<file path="src/rtl/defines_package.sv">
// Shared screen geometry, wireframe SRAM address width and the fill-span record
// exchanged between the wireframe scanner and the colorfill stage.
`ifndef WIREFRAME_ADDR_SIZE
`define WIREFRAME_ADDR_SIZE 19
`endif

package defines_package;

  localparam int SCREEN_WIDTH  = 640;
  localparam int SCREEN_HEIGHT = 480;
  localparam int ADDR_SIZE     = `WIREFRAME_ADDR_SIZE;
  localparam int SPAN_X_W      = $clog2(SCREEN_WIDTH);
  localparam int SPAN_Y_W      = $clog2(SCREEN_HEIGHT);

  typedef struct packed {
    logic [SPAN_Y_W-1:0] y;
    logic [SPAN_X_W-1:0] x0;
    logic [SPAN_X_W-1:0] x1;
  } Span;

endpackage

</file>
<file path="src/rtl/wireframe_scan_span_tracker.sv">
// span_tracker: leftmost/rightmost set pixel of the current row. The outputs
// already include the pixel sampled this cycle, so the row can be closed without waiting.
module span_tracker #(
  parameter int X_W = 10
) (
  input  logic           clk,
  input  logic           n_rst,
  input  logic           row_clear,
  input  logic           sample,
  input  logic           pix_bit,
  input  logic [X_W-1:0] x,
  output logic           found,
  output logic [X_W-1:0] x0,
  output logic [X_W-1:0] x1
);

  logic           hit;
  logic           found_q;
  logic [X_W-1:0] x0_q;
  logic [X_W-1:0] x1_q;

  assign hit   = sample & pix_bit;
  assign found = found_q | hit;
  assign x0    = (hit && !found_q) ? x : x0_q;
  assign x1    = hit ? x : x1_q;

  always_ff @(posedge clk or negedge n_rst) begin
    if (!n_rst) begin
      found_q <= 1'b0;
    end else if (row_clear) begin
      found_q <= 1'b0;
    end else begin
      found_q <= found;
    end
  end

  always_ff @(posedge clk) begin
    if (row_clear) begin
      x0_q <= '0;
      x1_q <= '0;
    end else begin
      x0_q <= x0;
      x1_q <= x1;
    end
  end

endmodule

</file>
<file path="src/rtl/wireframe_scan.sv">
// wireframe_scan: scans the wireframe SRAM row by row and emits one {y,x0,x1} span per non-empty row.
// Build option WF_CLEAR_ON_READ_EN: zero each location one cycle after it is read.
module wireframe_scan
  import defines_package::*;
#(
  parameter int WIDTH  = 640,
  parameter int HEIGHT = 480,
  parameter int X_W    = $clog2(WIDTH),
  parameter int Y_W    = $clog2(HEIGHT)
) (
  input  logic                            clk,
  input  logic                            n_rst,
  input  logic                            start,
  output logic                            rd_en,
  output logic [`WIREFRAME_ADDR_SIZE-1:0] rd_addr,
  input  logic                            rd_data,
  output logic                            write_en,
  output logic                            wf_data,
  output logic [`WIREFRAME_ADDR_SIZE-1:0] wr_addr,
  output logic                            span_valid,
  input  logic                            span_ready,
  output Span                             span,
  output logic                            done
);

  localparam int AW = `WIREFRAME_ADDR_SIZE;

  localparam logic [2:0] ST_IDLE  = 3'd0;
  localparam logic [2:0] ST_SCAN  = 3'd1;
  localparam logic [2:0] ST_FLUSH = 3'd2;
  localparam logic [2:0] ST_EMIT  = 3'd3;
  localparam logic [2:0] ST_DONE  = 3'd4;

  logic [2:0]     state;
  logic [2:0]     state_n;
  logic [X_W-1:0] x;
  logic [X_W-1:0] x_p1;
  logic [Y_W-1:0] y;
  logic [AW-1:0]  addr;
  logic           vld_p1;
  logic           last_col;
  logic           last_row;
  logic           row_end;
  logic           row_adv;
  logic           row_clear;
  logic           trk_found;
  logic [X_W-1:0] trk_x0;
  logic [X_W-1:0] trk_x1;
  Span            span_q;
  logic           span_valid_q;
  logic           done_q;

  assign last_col  = (x == X_W'(WIDTH - 1));
  assign last_row  = (y == Y_W'(HEIGHT - 1));
  assign row_end   = ((state == ST_FLUSH) && !trk_found) || ((state == ST_EMIT) && span_ready);
  assign row_clear = ((state == ST_IDLE) && start) || row_adv;

  always_comb begin
    state_n = state;
    row_adv = 1'b0;
    case (state)
      ST_IDLE:  if (start) state_n = ST_SCAN;
      ST_SCAN:  if (last_col) state_n = ST_FLUSH;
      ST_FLUSH: if (trk_found) state_n = ST_EMIT;
      ST_EMIT:  state_n = ST_EMIT;
      ST_DONE:  state_n = ST_IDLE;
      default:  state_n = ST_IDLE;
    endcase
    if (row_end) begin
      if (last_row) begin
        state_n = ST_DONE;
      end else begin
        state_n = ST_SCAN;
        row_adv = 1'b1;
      end
    end
  end

  // Stage p0: FSM, counters and registered outputs
  always_ff @(posedge clk or negedge n_rst) begin
    if (!n_rst) begin
      state        <= ST_IDLE;
      x            <= '0;
      y            <= '0;
      addr         <= '0;
      vld_p1       <= 1'b0;
      span_q       <= '0;
      span_valid_q <= 1'b0;
      done_q       <= 1'b0;
    end else begin
      state        <= state_n;
      vld_p1       <= rd_en;
      span_valid_q <= (state_n == ST_EMIT);
      done_q       <= (state == ST_DONE);
      if ((state == ST_IDLE) && start) begin
        x    <= '0;
        y    <= '0;
        addr <= '0;
      end
      if (state == ST_SCAN) begin
        addr <= addr + 1'b1;
        x    <= last_col ? '0 : x + 1'b1;
      end
      if (row_adv) y <= y + 1'b1;
      if ((state == ST_FLUSH) && trk_found) begin
        span_q <= '{y: SPAN_Y_W'(y), x0: SPAN_X_W'(trk_x0), x1: SPAN_X_W'(trk_x1)};
      end
    end
  end

  // Stage p1: x of the pixel whose read data is arriving this cycle
  always_ff @(posedge clk) begin
    x_p1 <= x;
  end

  span_tracker #(
    .X_W(X_W)
  ) u_span_tracker (
    .clk      (clk),
    .n_rst    (n_rst),
    .row_clear(row_clear),
    .sample   (vld_p1),
    .pix_bit  (rd_data),
    .x        (x_p1),
    .found    (trk_found),
    .x0       (trk_x0),
    .x1       (trk_x1)
  );

  assign rd_en      = (state == ST_SCAN);
  assign rd_addr    = addr;
  assign span       = span_q;
  assign span_valid = span_valid_q;
  assign done       = done_q;
  assign wf_data    = 1'b0;

`ifdef WF_CLEAR_ON_READ_EN
  logic [AW-1:0] addr_p1;

  always_ff @(posedge clk or negedge n_rst) begin
    if (!n_rst) begin
      addr_p1 <= '0;
    end else begin
      addr_p1 <= addr;
    end
  end

  assign write_en = vld_p1;
  assign wr_addr  = addr_p1;
`else
  assign write_en = 1'b0;
  assign wr_addr  = '0;
`endif

endmodule

</file>
<file path="config.mk">
export PLATFORM = ihp-sg13g2
export DESIGN_NAME = wireframe_scan
export DESIGN_NICKNAME = d
export VERILOG_FILES = /design/src/rtl/defines_package.sv /design/src/rtl/wireframe_scan_span_tracker.sv /design/src/rtl/wireframe_scan.sv
export SDC_FILE = /design/constraint.sdc
export NUM_CORES = 1
export LEC_CHECK = 0
export BUFFER_PORTS_ARGS = -buffer_cell sg13g2_buf_4
export CAP_MARGIN = 20
export CORE_MARGIN = 22
export CORE_UTILIZATION = 45
export DETAILED_ROUTE_END_ITERATION = 6
export PLACE_DENSITY = 0.67
export SETUP_SLACK_MARGIN = 0.4
export SLEW_MARGIN = 20
export SYNTH_ARGS = -nofsm -noshare
export SYNTH_HDL_FRONTEND = slang
export SYNTH_SLANG_ARGS = --single-unit
</file>
<file path="constraint.sdc">
create_clock -name clk -period 1.4 [get_ports clk]
set_input_delay 0.28 -clock clk [delete_from_list [all_inputs] [get_ports clk]]
set_output_delay 0.28 -clock clk [all_outputs]
set_load 0.05 [all_outputs]
</file>
<file path="ihp-sg13g2_excerpts/config.mk">
# Some lines of ihp-sg13g2/config.mk
# The design's config.mk overrides what is set with ?=.
export DONT_USE_CELLS += \
sg13g2_lgcp_1 \
sg13g2_sighold \
sg13g2_slgcp_1 \
sg13g2_dfrbp_2
export IO_PLACER_V ?= Metal2
export IO_PLACER_H ?= Metal3
export MIN_ROUTING_LAYER    ?= Metal2
export MAX_ROUTING_LAYER    ?= Metal5
</file>
<file path="ihp-sg13g2_excerpts/tech.lef">
# Some lines of ihp-sg13g2/lef/sg13g2_tech.lef
LAYER Metal2
  TYPE ROUTING ;
  DIRECTION VERTICAL ;
  PITCH 0.48 ;
  WIDTH 0.20 ;
END Metal2
LAYER Metal3
  TYPE ROUTING ;
  DIRECTION HORIZONTAL ;
  PITCH 0.42 ;
  WIDTH 0.20 ;
END Metal3
LAYER Metal4
  TYPE ROUTING ;
  DIRECTION VERTICAL ;
  PITCH 0.48 ;
  WIDTH 0.20 ;
END Metal4
LAYER Metal5
  TYPE ROUTING ;
  DIRECTION HORIZONTAL ;
  PITCH 0.42 ;
  WIDTH 0.20 ;
END Metal5
# Some lines of ihp-sg13g2/lef/sg13g2_stdcell.lef
SITE CoreSite
  CLASS CORE ;
  SIZE 0.48 BY 3.78 ;
END CoreSite
</file>
<file path="ihp-sg13g2_excerpts/setRC.tcl">
# Some lines of ihp-sg13g2/setRC.tcl
# kohm/um and pF/um, for estimates until the routed wires are extracted.
set_layer_rc -layer Metal2 -resistance 2.53519E-03 -capacitance 1.69121E-04
set_layer_rc -layer Metal3 -resistance 1.54329E-03 -capacitance 1.82832E-04
set_layer_rc -layer Metal4 -resistance 6.31424E-04 -capacitance 1.66454E-04
set_layer_rc -layer Metal5 -resistance 6.84051E-04 -capacitance 8.57431E-05
set_wire_rc -signal -resistance 2.07259E-03 -capacitance 1.73072E-04
set_wire_rc -clock -resistance 2.48603E-03 -capacitance 1.44812E-04
</file>
<file path="ihp-sg13g2_excerpts/cells.lib">
/* An excerpt, not the whole library; the values are those that the flow read. Cells: for some kinds
   of gate, the type with the most total area after synthesis (run 1). It also covers part of the
   worst setup path after synthesis (run 1). Delay tables are given for some arcs of that path. The
   other tables are samples, cut to their first index points. Everything else is left out. */
/* ihp-sg13g2/lib/sg13g2_stdcell_typ_1p20V_25C.lib */
library (sg13g2_stdcell_typ_1p20V_25C) {
  delay_model : table_lookup;
  capacitive_load_unit (1,pf);
  leakage_power_unit : "1pW";
  time_unit : "1ns";
  voltage_unit : "1V";
  input_threshold_pct_fall : 50;
  input_threshold_pct_rise : 50;
  nom_temperature : 25;
  nom_voltage : 1.2;
  output_threshold_pct_fall : 50;
  output_threshold_pct_rise : 50;
  slew_lower_threshold_pct_fall : 20;
  slew_lower_threshold_pct_rise : 20;
  slew_upper_threshold_pct_fall : 80;
  slew_upper_threshold_pct_rise : 80;
  operating_conditions (sg13g2_stdcell_typ_1p20V_25C) {
    process : 1;
    temperature : 25;
    voltage : 1.2;
  }
  power_lut_template (POWER_7x7ds1) {
    variable_1 : input_transition_time;
    variable_2 : total_output_net_capacitance;
  }
  lu_table_template (TIMING_DELAY_7x7ds1) {
    variable_1 : input_net_transition;
    variable_2 : total_output_net_capacitance;
  }
  power_lut_template (passive_POWER_7x1ds1) {
    variable_1 : input_transition_time;
  }
  cell (sg13g2_buf_1) {
    area : 7.2576;
    cell_leakage_power : 110.317;
    pin (X) {
      direction : "output";
      function : "A";
    }
    pin (A) {
      direction : "input";
      capacitance : 0.00226339;
    }
  }
  cell (sg13g2_dfrbpq_1) {
    area : 48.9888;
    cell_leakage_power : 510.516;
    pin (Q) {
      direction : "output";
      function : "IQ";
      timing () {
        related_pin : "CLK";
        timing_sense : non_unate;
        timing_type : rising_edge;
        cell_rise (TIMING_DELAY_7x7ds1) {
          index_1 ("0.0186, 0.0966, 0.174, 0.3294, 0.6408, 1.263, 2.5074");
          index_2 ("0.001, 0.0234, 0.039, 0.0648, 0.108, 0.18, 0.3");
          values ( \
            "0.156312, 0.221556, 0.264872, 0.336742, 0.456284, 0.655461, 0.98727", \
            "0.193883, 0.259702, 0.303134, 0.374646, 0.494267, 0.693571, 1.02603", \
            "0.219552, 0.28525, 0.328671, 0.400172, 0.519756, 0.718981, 1.05283", \
            "0.258003, 0.323679, 0.367198, 0.438686, 0.558207, 0.75734, 1.0894", \
            "0.313349, 0.378983, 0.422406, 0.494019, 0.613563, 0.812697, 1.14462", \
            "0.389671, 0.455303, 0.498808, 0.570266, 0.689911, 0.889149, 1.22102", \
            "0.492522, 0.55849, 0.601935, 0.673454, 0.793027, 0.992345, 1.32417" \
          );
        }
      }
    }
    pin (CLK) {
      direction : "input";
      capacitance : 0.00276968;
      internal_power () {
        rise_power (passive_POWER_7x1ds1) {
          index_1 ("0.0186, 0.0966, 0.174");
          values ( \
            "0.0110468, 0.0106605, 0.0106869" \
          );
        }
      }
    }
    pin (D) {
      direction : "input";
      capacitance : 0.00141962;
    }
    pin (RESET_B) {
      direction : "input";
      capacitance : 0.00508666;
    }
    ff (IQ,IQN) {
      clear : "RESET_B'";
      clocked_on : "CLK";
      next_state : "D";
    }
  }
  cell (sg13g2_mux2_1) {
    area : 18.144;
    cell_leakage_power : 246.339;
    pin (X) {
      direction : "output";
      function : "(!S*A0)+(S*A1)";
      internal_power () {
        related_pin : "S";
        rise_power (POWER_7x7ds1) {
          index_1 ("0.0186, 0.0966, 0.174");
          index_2 ("0.001, 0.0234, 0.039");
          values ( \
            "0.00907677, 0.00945737, 0.00948487", \
            "0.00898543, 0.00934673, 0.00940513", \
            "0.00895423, 0.00924473, 0.00930633" \
          );
        }
      }
    }
    pin (A0) {
      direction : "input";
      capacitance : 0.00278055;
    }
    pin (A1) {
      direction : "input";
      capacitance : 0.00288461;
    }
    pin (S) {
      direction : "input";
      capacitance : 0.00505031;
    }
  }
  cell (sg13g2_nand3_1) {
    area : 9.072;
    cell_leakage_power : 87.1848;
    pin (Y) {
      direction : "output";
      function : "!(A*B*C)";
    }
    pin (A) {
      direction : "input";
      capacitance : 0.00287977;
    }
    pin (B) {
      direction : "input";
      capacitance : 0.00300949;
    }
    pin (C) {
      direction : "input";
      capacitance : 0.00297917;
    }
  }
  cell (sg13g2_nand4_1) {
    area : 10.8864;
    pin (Y) {
      direction : "output";
      function : "!(A*B*C*D)";
      timing () {
        related_pin : "B";
        timing_sense : negative_unate;
        timing_type : combinational;
        cell_fall (TIMING_DELAY_7x7ds1) {
          index_1 ("0.0186, 0.0966, 0.174, 0.3294, 0.6408, 1.263, 2.5074");
          index_2 ("0.001, 0.0234, 0.039, 0.0648, 0.108, 0.18, 0.3");
          values ( \
            "0.0712232, 0.249198, 0.371532, 0.573904, 0.912287, 1.4768, 2.41725", \
            "0.0971045, 0.281225, 0.404159, 0.607289, 0.945852, 1.51009, 2.45048", \
            "0.115536, 0.311595, 0.435433, 0.638403, 0.97753, 1.54208, 2.48256", \
            "0.142168, 0.366828, 0.495835, 0.701153, 1.0408, 1.60588, 2.54714", \
            "0.179651, 0.458491, 0.602686, 0.821321, 1.16821, 1.73442, 2.67545", \
            "0.235331, 0.597597, 0.774187, 1.02576, 1.4034, 1.98936, 2.93715", \
            "0.322433, 0.80121, 1.02814, 1.34115, 1.78887, 2.44142, 3.4374" \
          );
        }
      }
    }
    pin (A) {
      direction : "input";
      capacitance : 0.00287103;
    }
    pin (B) {
      direction : "input";
      capacitance : 0.00301034;
    }
    pin (C) {
      direction : "input";
      capacitance : 0.00302907;
    }
    pin (D) {
      direction : "input";
      capacitance : 0.00299934;
    }
  }
  cell (sg13g2_nor4_2) {
    area : 21.7728;
    pin (Y) {
      direction : "output";
      function : "!(A+B+C+D)";
      timing () {
        related_pin : "A";
        timing_sense : negative_unate;
        timing_type : combinational;
        cell_rise (TIMING_DELAY_7x7ds1) {
          index_1 ("0.0186, 0.0966, 0.174, 0.3294, 0.6408, 1.263, 2.5074");
          index_2 ("0.001, 0.0468, 0.078, 0.1296, 0.216, 0.36, 0.6");
          values ( \
            "0.111204, 0.386114, 0.570494, 0.875226, 1.38517, 2.23498, 3.65122", \
            "0.13666, 0.41212, 0.597162, 0.9026, 1.41326, 2.26325, 3.67965", \
            "0.153314, 0.431654, 0.616906, 0.92241, 1.43355, 2.28362, 3.69974", \
            "0.175937, 0.465974, 0.651832, 0.95763, 1.47227, 2.31937, 3.73643", \
            "0.202236, 0.523651, 0.715443, 1.02435, 1.53574, 2.3867, 3.80406", \
            "0.226634, 0.61119, 0.819002, 1.14323, 1.66535, 2.51877, 3.93516", \
            "0.251214, 0.738489, 0.981652, 1.3404, 1.89618, 2.77534, 4.20275" \
          );
        }
      }
    }
    pin (A) {
      direction : "input";
      capacitance : 0.00575888;
    }
    pin (B) {
      direction : "input";
      capacitance : 0.00571716;
    }
    pin (C) {
      direction : "input";
      capacitance : 0.00567206;
    }
    pin (D) {
      direction : "input";
      capacitance : 0.00553397;
    }
  }
  cell (sg13g2_o21ai_1) {
    area : 9.072;
    cell_leakage_power : 126.64;
    pin (Y) {
      direction : "output";
      function : "!((A1+A2)*B1)";
    }
    pin (A1) {
      direction : "input";
      capacitance : 0.00337155;
    }
    pin (A2) {
      direction : "input";
      capacitance : 0.0033406;
    }
    pin (B1) {
      direction : "input";
      capacitance : 0.00320963;
    }
  }
}
</file>
The excerpt's cells in the synthesized netlist (run 1)
- cells by type (library cell ; number ; area (um^2)):
    dfrbpq_1 ; 104 ; 5094.8
    mux2_1 ; 44 ; 798.3
    o21ai_1 ; 59 ; 535.2
    buf_1 ; 36 ; 261.3
    nand3_1 ; 25 ; 226.8
    nand4_1 ; 10 ; 108.9
    nor4_2 ; 1 ; 21.8
    other types (25) ; 154 ; 1416.9
    all cells ; 433 ; 8464.0

Cell delays on the worst setup path before layout (run 1)
Ideal clock, no wire load.
- path kind: register to register
- clock arrival at the launching flip-flop: 0.0000 ns
- arc by arc (library cell ; arc ; transitions ; input slew (ns) ; fanout ; output load (pF) ; cell delay (ns) ; output arrival (ns)):
    dfrbpq_1 ; CLK to Q ; rise to rise ; 0.0000 ; 8 ; 0.0717 ; 0.3469 ; 0.3469
    nand4_1 ; B to Y ; rise to fall ; 0.2968 ; 5 ; 0.0205 ; 0.3273 ; 0.6742
    nor4_2 ; A to Y ; fall to rise ; 0.2879 ; 8 ; 0.0247 ; 0.3185 ; 0.9926
    nand4_1 ; D to Y ; rise to fall ; 0.2740 ; 2 ; 0.0052 ; 0.1797 ; 1.1724
    or3_1 ; C to X ; fall to fall ; 0.1299 ; 1 ; 0.0029 ; 0.1577 ; 1.3301
    nand3_1 ; B to Y ; fall to rise ; 0.0355 ; 1 ; 0.0014 ; 0.0367 ; 1.3668
- arrival time: 1.3668 ns
- required time: 1.2794 ns
- setup slack: -0.0874 ns

==> results of run 1 <==
## cell usage in the layout, fill, tap and decap left out, types with 6 or more instances in the layout
cell      count
buf_16       11
buf_8        59
tiehi        30
nand4_1      10
tielo        21
a21oi_2       9
a21o_1       13
buf_4        40
inv_1        19
nand2_2       6
nor2_1       12
a21oi_1      13
buf_1        82
buf_2        18
nor2b_1      16
dfrbpq_2     31
nor2b_2       8
nand2_1      18
mux2_1       44
o21ai_1      59
nand3_1      25
dfrbpq_1     73
## what timing repair did
action,in CTS,in global routing
setup endpoints to repair,100,110
hold buffers,0,0
setup buffers,55,29
resized for setup,111,63
pin swaps,32,25
## synth_stat cells (2+ instances only)
| library cell | count |
|---|---|
| nor3_1 | 8 |
| nand2_1 | 23 |
| buf_4 | 2 |
| and3_1 | 2 |
| nand3b_1 | 2 |
| o21ai_1 | 59 |
| nor2b_1 | 24 |
| nor2_1 | 15 |
| dfrbpq_1 | 104 |
| nand4_1 | 10 |
| xor2_1 | 2 |
| mux2_1 | 44 |
| nand2b_1 | 3 |
| nand3_1 | 25 |
| a22oi_1 | 4 |
| inv_1 | 12 |
| nor4_1 | 3 |
| a21oi_1 | 22 |
| buf_1 | 36 |
| a21o_1 | 13 |
| and4_1 | 4 |
| and2_1 | 6 |
## cell families (layout without fill, tap and decap cells)
group,after synthesis,after routing
and+or+nand+nor,131,131
DFF,104,104
AOI/OAI and AO/OA,99,99
buffers and inverters,51,230
muxes,44,44
other,2,51
xor gates and xnor gates,2,2
## layer usage
metal   GRT usage  up-vias  share of wire
Metal5          0        -              0
Metal4    0.00314        0          0.039
Metal3      0.104      130           0.42
Metal2      0.169     1728           0.54
Metal1          -     1991              -
## critical path, stage by stage, from the launching register on
cell and delay, ns:
dfrbpq_2 0.22, nand3_1 0.17, nor4_2 0.20, a22oi_1 0.18, buf_1 0.10, buf_1 0.06
buf_1 0.07, o21ai_1 0.10
## power by group through the flow
stage	registers, uW	clock network, uW	logic [uW]
after floorplan	5580	0	1150
after global placement	5190	0	2120
after detailed placement	5220	0	2150
after CTS	5140	1700	2800
after global routing	5180	1800	3450
final	5130	1670	3250
## state kept, by name (all words and copies together) (netlist names)
| signal | count |
|---|---|
| done | 1 |
| rd_addr | 19 |
| span | 29 |
| span_valid | 1 |
| state | 3 |
| u_span_tracker.found_q | 1 |
| u_span_tracker.x0_q | 10 |
| u_span_tracker.x1_q | 10 |
| vld_p1 | 1 |
| x | 10 |
| x_p1 | 10 |
| y | 9 |
## per-stage QoR
stage               cells  setup slack, ns   util  power [uW]
global route          661           0.0943  0.646       10400
floorplan             482           0.0853      -        6740
CTS                   632            0.251  0.604        9650
detailed placement    545           0.0918  0.524        7370
finish                661            0.166  0.646       10000
global placement      545            0.143  0.524        7310
## worst max path at each step
stage / start / to / cells past startpoint
2_1_floorplan: rd_addr[1]$_DFFE_PN0P_ / rd_addr[18]$_DFFE_PN0P_ / 5
3_3_place_gp: y[7]$_DFFE_PN0P_ / u_span_tracker.x1_q[2]$_SDFF_PP0_ / 6
3_5_place_dp: rd_data / u_span_tracker.x1_q[1]$_SDFF_PP0_ / 7
4_1_cts: state[0]$_DFF_PN0_ / rd_en / 4
5_1_grt: y[7]$_DFFE_PN0P_ / y[5]$_DFFE_PN0P_ / 7
6_report: y[7]$_DFFE_PN0P_ / y[5]$_DFFE_PN0P_ / 7
## layout make-up
type                       instances  area [um2]  area share
inverter                          12        70.8     0.00588
clock buffer                      24         443      0.0368
clock inverter                     8        43.5     0.00362
sequential                       104        5150       0.428
tie                               51         370      0.0308
timing repair buffer             186        2790       0.232
multi-input combinational        276        3170       0.263
==> metrics.md, run 1 <==
| Metric | Value |
|---|---|
| FF-to-FF Start | y[7]$_DFFE_PN0P_ |
| Mapped Area | 8460 um2 |
| Max Cap Viol | 0 |
| Clock sinks | 104 |
| Relative slew slack | 0.902 |
| Setup TNS | 0 ns |
| Final Skew | 0.00606 ns |
| Port bufs | 55 |
| Number of global-route vias before repair | 3884 |
| Simple-Gate Fraction of Synth Area | 0.142 |
| Avg WL per Cell | 25.6 um |
| Row cnt | 36 |
| Hold crit path type | in2async |
| Primary FF master, synth | dfrbpq_1 |
| Placer congestion estimate | 0.549 |
| Sw Ratio | 0.259 |
| Fmax | 810 MHz |
| Synth area leaders | dfrbpq_1, mux2_1, o21ai_1 |
| Clock Path Buffers | 2 |
| Largest net degree at the start of global routing | 17 |
| Reg-to-Reg End | y[5]$_DFFE_PN0P_ |
| Crit end category | flop |
| # diodes | 0 |
| Syn Area/Cell | 19.5 um2 |
| Tcrit/Tclk final | 0.882 |
| Synth cell types | 32 |
| H-Tree Depth | 4 |
| Cell taking the most area after synthesis | dfrbpq_1 |
| Post-synthesis compound-gate area fraction | 0.113 |
| Setup violators final | 0 |
| Slew Viols, Final | 0 |
| Global-route wire length before repair | 25600 um |
| DR pass1 iterations | 4 |
| Hold WS | 0.164 ns |
| Wire length on Metal2 | 9070 um |
| Largest family of logic cells by synthesized area | simple AND/OR/NAND/NOR gates |
| Clock-pin slew on the worst setup and hold paths | 0.04 ns |
| CTS tree | done |
| Finished Cell Area | 12000 um2 |
| Worst skew pair latency | 0.33 ns |
| Net Switching | 2600 uW |
| Post-DP HPWL | 11200 um |
| Initial Util | 0.455 |
| Die X | 181 um |
| Die Y | 181 um |
| Internal Power | 7440 uW |
| XOR/XNOR share of the synthesized area | 0.00343 |
| Inserted Clock Buffers | 17 |
| Area added between synthesis and finish | 42.1% |
| Multiplexer share of the synthesized area | 0.0943 |
| Routed vias/inst | 5.82 |
| Ys Warns | 1 |
| Run status | finished with violations |
| Core ar. | 18600 um2 |
| Register area share after synthesis | 0.602 |
| Critical path peak fanout | 5 |
| Die area | 32800 um2 |
| CP Launch Type | flop |
| Well Taps | 0 |
| Cell count of the worst reg-to-reg path | 7 |
| Worst endpoint data arrival time | 1.43 ns |
| DRC viols | 0 |
| Unrepaired setup endpoints after global routing | yes |
| Required @ worst endpoint | 1.59 ns |
| Min Tclk post-route | 1.23 ns |
| Io pins | 77 |
| Post-synth top area share | 0.602 |
| Filler Cell Count | 850 |
| Worst R2R Setup Slack | 0.17 ns |
| Clock share of power | 0.166 |
| Pins over their fanout limit | 1 |
| Max IR drop VDD | 6.02 mV |
| Final wirelength | 16900 um |
| Final hold violations | 0 |
| WL Metal4 | 654 um |
| Slew @ Worst Pin | 0.245 ns |
| Sequential share of power | 0.511 |
| Placed Area | 9750 um2 |
| Global Route Usage Sum | 0.0669 |
| Iter 0 DRT Violations | 168 |
| Gate Count Post-Synth | 433 |
| Yosys reg bits | 104 |
| Post-DRT Antenna Nets | 0 |
| Via count | 3849 |
| Failing checks | max-fanout violations |
| DR WL Metal3 | 7160 um |
| Crit Path Class | reg2reg |
| GR Overflow Total | 0 |
| Comb pwr share | 0.323 |
| Nets | 653 |
| Clock root cell | buf_4 |
| Fraction of layout cells with a size suffix above 1 | 0.301 |
| Leak pwr | 0.526 uW |
| PD cells | 835 nW/um2 |
| Initial antenna violation count | 0 |
Power figures use the tool's default switching activity.
==> run 2, diff against run 1 <==
- CORE_ASPECT_RATIO: default -> 0.5
- CORE_MARGIN: 22 -> default
==> metrics.md, run 2 (synthesized netlist as in run 1, its figures left out) <==
| Metric | Value |
|---|---|
| Global Route Usage Sum | 0.0729 (+0.00595) |
| Io pins | 77 (unchanged) |
| Max IR drop VDD | 27.9 mV (+360%) |
| Hold crit path type | in2async |
| Slew Viols, Final | 0 (unchanged) |
| Well Taps | 0 (unchanged) |
| Die area | 30200 um2 (-7.9%) |
| Area added between synthesis and finish | 41.9% |
| Final Skew | 0.0116 ns (+0.00553 ns) |
| Die X | 229 um (+26%) |
| Final hold violations | 0 (unchanged) |
| CP peak stage delay | 0.19 ns (-0.03 ns) |
| GR Overflow Total | 0 (unchanged) |
| PD cells | 912 nW/um2 (+9.3%) |
| Final wirelength | 16400 um (-2.9%) |
| Clock-pin slew on the worst setup and hold paths | 0.03 ns (about the same) |
| Via count | 3717 (-3.4%) |
| CTS tree | done |
| Initial Util | 0.463 (+0.00835) |
| Most frequent cells in the layout | dfrbpq_1, buf_1, o21ai_1 |
| Worst endpoint data arrival time | 1.34 ns (-0.09 ns) |
| H-Tree Depth | 4 (unchanged) |
| Placed Area | 9790 um2 (+0.41%) |
| Avg WL per Cell | 25.2 um (-1.2%) |
| Core ar. | 18300 um2 (-1.8%) |
| Hold WS | 0.209 ns (+0.0454 ns) |
| Number of global-route vias before repair | 3814 (-1.8%) |
| Clock root cell | buf_8 |
| Tcrit/Tclk final | 0.836 (-0.0455) |
| CP Launch Type | flop |
| Relative slew slack | 0.907 (+0.00457) |
| Most common cell after layout, fill and taps aside | dfrbpq_1 |
| Global-route wire length before repair | 25600 um (unchanged) |
| DR pass1 iterations | 4 (unchanged) |
| Unrepaired setup endpoints after global routing | yes |
| Routed vias/inst | 5.72 (-1.8%) |
| Fraction of layout cells with a size suffix above 1 | 0.305 (+0.00356) |
| Leak pwr | 0.495 uW (-5.8%) |
| Setup TNS | 0 ns (unchanged) |
| Worst skew pair latency | 0.30 ns (-0.03 ns) |
| DRC viols | 0 (unchanged) |
| Clock sinks | 104 (unchanged) |
| Inserted Clock Buffers | 17 (unchanged) |
| Slew @ Worst Pin | 0.233 ns (-0.0115 ns) |
| Slowest stage cell on the critical path | dfrbpq_2 |
| Required @ worst endpoint | 1.57 ns (-0.02 ns) |
| Finished Cell Area | 12000 um2 (-0.17%) |
| CTS Hold Buffers Added | 0 (unchanged) |
| Crit end category | flop |
| Clock Path Buffers | 2 (unchanged) |
| Die Y | 132 um (-27%) |
| Placer congestion estimate | 0.494 (-10%) |
| Port bufs | 55 (unchanged) |
| Crit path buffers/inverters | 3 (unchanged) |
| Largest net degree at the start of global routing | 17 (unchanged) |
| Critical path peak fanout | 2 (-3) |
| Run status | finished with violations |
| Row cnt | 25 (-31%) |
| Max reg flops | 29 (unchanged) |
| Core Util, Final | 0.657 (+0.0108) |
| Post-DP HPWL | 11000 um (-1.6%) |
| Most used cell, CP | buf_1 |
| Max Cap Viol | 0 (unchanged) |
| Nets | 642 (-1.7%) |
| Pins over their fanout limit | 1 (unchanged) |
| Setup violators final | 0 (unchanged) |
| Failing checks | max-fanout violations |
| Crit Path Class | reg2reg |
| Fmax | 854 MHz (+5.4%) |
| Top delay family on crit path | simple AND/OR/NAND/NOR gates |
| CP Cell Sequence | nand4_1, buf_1, buf_1, buf_2, or4_1, nand3_1, a21oi_1, a21o_1 |
| Iter 0 DRT Violations | 215 (+28%) |
| Post-DRT Antenna Nets | 0 (unchanged) |
| Initial antenna violation count | 0 (unchanged) |
| # diodes | 0 (unchanged) |
| Min Tclk post-route | 1.17 ns (-0.0637 ns) |
[run 2: cell types whose count changed in the layout (fill, tap and decap cells not counted), sizes merged]
cell | before | now
buf | 210 | 199
[run 2: cell type report]
class                   count  area, um2
inverters                  12       74.4
multi-input cells         276       3170
clock inverters             8       43.5
tie cells                  51        370
fillers                   864       6270
repair buffers            175       2410
clock buffers              24        800
flip-flops and latches    104       5140
[run 2: path summary, 6_finish.rpt]
path / slack (ns) / cells past startpoint / start / to
hold / removal: 0.21 / 1 / n_rst / rd_addr[11]$_DFFE_PN0P_
hold reg to reg: 0.23 / 0 / x[3]$_DFFE_PN0P_ / x_p1[3]$_DFF_P_
min in group clk: 0.23 / 0 / x[3]$_DFFE_PN0P_ / x_p1[3]$_DFF_P_
setup / recovery: 0.23 / 8 / y[2]$_DFFE_PN0P_ / y[6]$_DFFE_PN0P_
setup reg to reg: 0.23 / 8 / y[2]$_DFFE_PN0P_ / y[6]$_DFFE_PN0P_
max in group asynchronous: 0.74 / 3 / n_rst / state[1]$_DFF_PN0_
[run 2: where the power goes]
part	switching, uW	internal [uW]
Clock	891	1780
Sequential	231	4890
Combinational	1620	1540
Total	2740	8210
[run 2: per-stage QoR]
stage | instances | total power (uW) | setup slack, ns
6_report | 650 | 11000 | 0.229
5_1_grt | 650 | 11400 | 0.170
2_1_floorplan | 482 | 6740 | 0.0853
3_3_place_gp | 545 | 7350 | 0.119
4_1_cts | 638 | 10700 | 0.266
3_5_place_dp | 547 | 7400 | 0.00647
[run 2: timing repair]
action | 4_1_cts | 5_1_grt
pin swaps | 34 | 22
setup buffers | 59 | 12
endpoints found under the setup margin | 95 | 105
gates cloned | 0 | 0
resized for setup | 99 | 44
[run 2: worst register-to-register path, stage by stage (launching register included)]
cell,delay (ns)
dfrbpq_2,0.19
nand4_1,0.19
buf_1,0.12
buf_1,0.07
buf_2,0.07
or4_1,0.17
nand3_1,0.06
a21oi_1,0.07
a21o_1,0.11
[run 2: per-layer routing]
layer | vias to the layer above | GRT usage | wire length, um
Metal1 | 1963 | - | -
Metal3 | 95 | 0.113 | 6940
Metal5 | - | 0 | 3
Metal4 | 2 | 0 | 480
Metal2 | 1657 | 0.186 | 8970
==> run 3, diff against run 2 <==
- clock period: 1.4 -> 1.11 ns (I/O delays scaled with it)
==> metrics.md, run 3 (synthesized netlist as in run 1, its figures left out) <==
| Metric | Value |
|---|---|
| Run status | finished with violations |
| Failing checks | max-fanout violations, negative setup slack |
| Die area | 30200 um2 (unchanged) |
| Post-DRT Antenna Nets | 0 (unchanged) |
| Nets | 723 (+13%) |
| Clock Path Buffers | 2 (unchanged) |
| PD cells | 1100 nW/um2 (+21%) |
| Global-route wire length before repair | 28400 um (+11%) |
| Setup violators final | 47 (+47) |
| Critical path peak fanout | 3 (+1) |
| Global Route Usage Sum | 0.0811 (+0.00820) |
| Clock sinks | 104 (unchanged) |
| Worst endpoint data arrival time | 1.50 ns (+0.16 ns) |
| Pins over their fanout limit | 1 (unchanged) |
| Die X | 229 um (unchanged) |
| DP Worst Slack | -0.175 ns (-0.182 ns) |
| Area added between synthesis and finish | 69.1% |
| Slew Viols, Final | 0 (unchanged) |
| Final Skew | 0.00731 ns (-0.00429 ns) |
| Io pins | 77 (unchanged) |
| Via count | 4395 (+18%) |
| Port bufs | 55 (unchanged) |
| Most used cell, CP | buf_2 |
| Most frequent cells in the layout | buf_1, buf_8, dfrbpq_2 |
| Unrepaired setup endpoints after global routing | yes |
| Highest metal used | Metal4 |
| Crit path buffers/inverters | 5 (+2) |
| DR pass1 iterations | 5 (+1) |
| Number of global-route vias before repair | 4116 (+7.9%) |
| Relative slew slack | 0.909 (+0.00186) |
| WL Metal4 | 1410 um (+190%) |
| Clock root cell | buf_8 |
| Leak pwr | 0.442 uW (-11%) |
| Crit end category | flop |
| H-Tree Depth | 4 (unchanged) |
| Placer congestion estimate | 0.510 (+3.3%) |
| Routed vias/inst | 6.01 (+5.1%) |
| GR Overflow Total | 0 (unchanged) |
| Well Taps | 0 (unchanged) |
| Initial antenna violation count | 0 (unchanged) |
| CTS tree | done |
| Required @ worst endpoint | 1.29 ns (-0.28 ns) |
| Most common cell after layout, fill and taps aside | buf_1 |
| Initial Util | 0.463 (unchanged) |
| Max reg flops | 29 (unchanged) |
| Worst skew pair latency | 0.30 ns (about the same) |
| Row cnt | 25 (unchanged) |
| Tcrit/Tclk final | 1.20 (+0.360) |
| Fmax | 753 MHz (-12%) |
| Slowest stage cell on the critical path | nand4_1 |
| Crit Path Class | reg2reg |
| CP peak stage delay | 0.21 ns (+0.02 ns) |
| Largest net degree at the start of global routing | 17 (unchanged) |
| # diodes | 0 (unchanged) |
| Slew @ Worst Pin | 0.228 ns (-0.00465 ns) |
| Max IR drop VDD | 33.7 mV (+21%) |
| Core Util, Final | 0.783 (+0.126) |
| Iter 0 DRT Violations | 401 (+87%) |
| Clock-pin slew on the worst setup and hold paths | 0.03 ns (about the same) |
| Filler Cell Count | 602 (-30%) |
| Fraction of layout cells with a size suffix above 1 | 0.393 (+0.0880) |
| CTS Hold Buffers Added | 0 (unchanged) |
| Final hold violations | 0 (unchanged) |
| DRC viols | 0 (unchanged) |
| Hold crit path type | in2async |
| CP Launch Type | flop |
| Post-DP HPWL | 11100 um (+1.1%) |
| DR WL Metal3 | 8100 um (+17%) |
| Max Cap Viol | 0 (unchanged) |
| Min Tclk post-route | 1.33 ns (+0.157 ns) |
| Inserted Clock Buffers | 17 (unchanged) |
| CP Cell Sequence | nand4_1, buf_1, buf_2, buf_2, buf_2, buf_8, nor4_2, nand2b_1, a21o_1 |
| Setup TNS | -4.07 ns (-4.07 ns) |
| Final wirelength | 21200 um (+30%) |
| PnR worst setup slack | -0.218 ns (-0.447 ns) |
| Die Y | 132 um (unchanged) |
| Wire length on Metal2 | 11700 um (+31%) |
| Core ar. | 18300 um2 (unchanged) |
| Avg WL per Cell | 29.1 um (+15%) |
| Top delay family on crit path | buffers and inverters |
==> run 3: changes by cell type in the layout (fill, tap and decap cells not counted), sizes merged <==
cell,change
buf,+81
==> run 3: through the flow <==
stage | cell area [um2] | total power, uW | hold slack, ns | std cells
finish | 14300 | 15800 | 0.147 | 731
global placement | 10100 | 9440 | 0.226 | 576
floorplan | 9280 | 8770 | 0.213 | 482
global route | 14300 | 16300 | 0.132 | 731
detailed placement | 10100 | 9500 | 0.229 | 577
CTS | 13600 | 15000 | 0.128 | 692
==> run 3: final timing paths <==
check	depth (start not counted)	from	slack, ns	to
worst max-delay path	9	y[3]$_DFFE_PN0P_	-0.22	y[8]$_DFFE_PN0P_
min in group clk	0	x[8]$_DFFE_PN0P_	0.24	x_p1[8]$_DFF_P_
worst min register to register	0	x[8]$_DFFE_PN0P_	0.24	x_p1[8]$_DFF_P_
max in group asynchronous	3	n_rst	0.60	rd_addr[18]$_DFFE_PN0P_
worst min-delay path	1	n_rst	0.15	span[22]$_DFFE_PN0P_
worst max register to register	9	y[3]$_DFFE_PN0P_	-0.22	y[8]$_DFFE_PN0P_
==> run 3: power breakdown <==
group | internal, uW | switching (uW)
sequential | 6230 | 315
combinational | 3330 | 2520
clock | 2250 | 1150
total | 11800 | 3990
==> run 3: layout make-up <==
type / count / area, um2 / area share
Clock buffer: 24 / 800 / 0.0559
Clock inverter: 8 / 43.5 / 0.00304
Inverter: 12 / 79.8 / 0.00558
Multi-Input combinational cell: 276 / 3240 / 0.226
Sequential cell: 104 / 5210 / 0.364
Tie cell: 51 / 370 / 0.0259
Timing Repair Buffer: 256 / 4580 / 0.320
==> run 3: repair_timing <==
| action | in CTS | in global routing |
|---|---|---|
| setup endpoints to repair | 144 | 144 |
| endpoints found under the hold margin | 0 | 0 |
| setup buffers | 83 | 39 |
| pin swaps | 43 | 40 |
| gates resized for setup | 240 | 58 |
==> run 3: per-layer routing <==
| layer | GRT usage | vias to the layer above |
|---|---|---|
| Metal5 | 0 | - |
| Metal4 | 0.00175 | 0 |
| Metal3 | 0.120 | 237 |
| Metal2 | 0.213 | 2027 |
| Metal1 | - | 2131 |
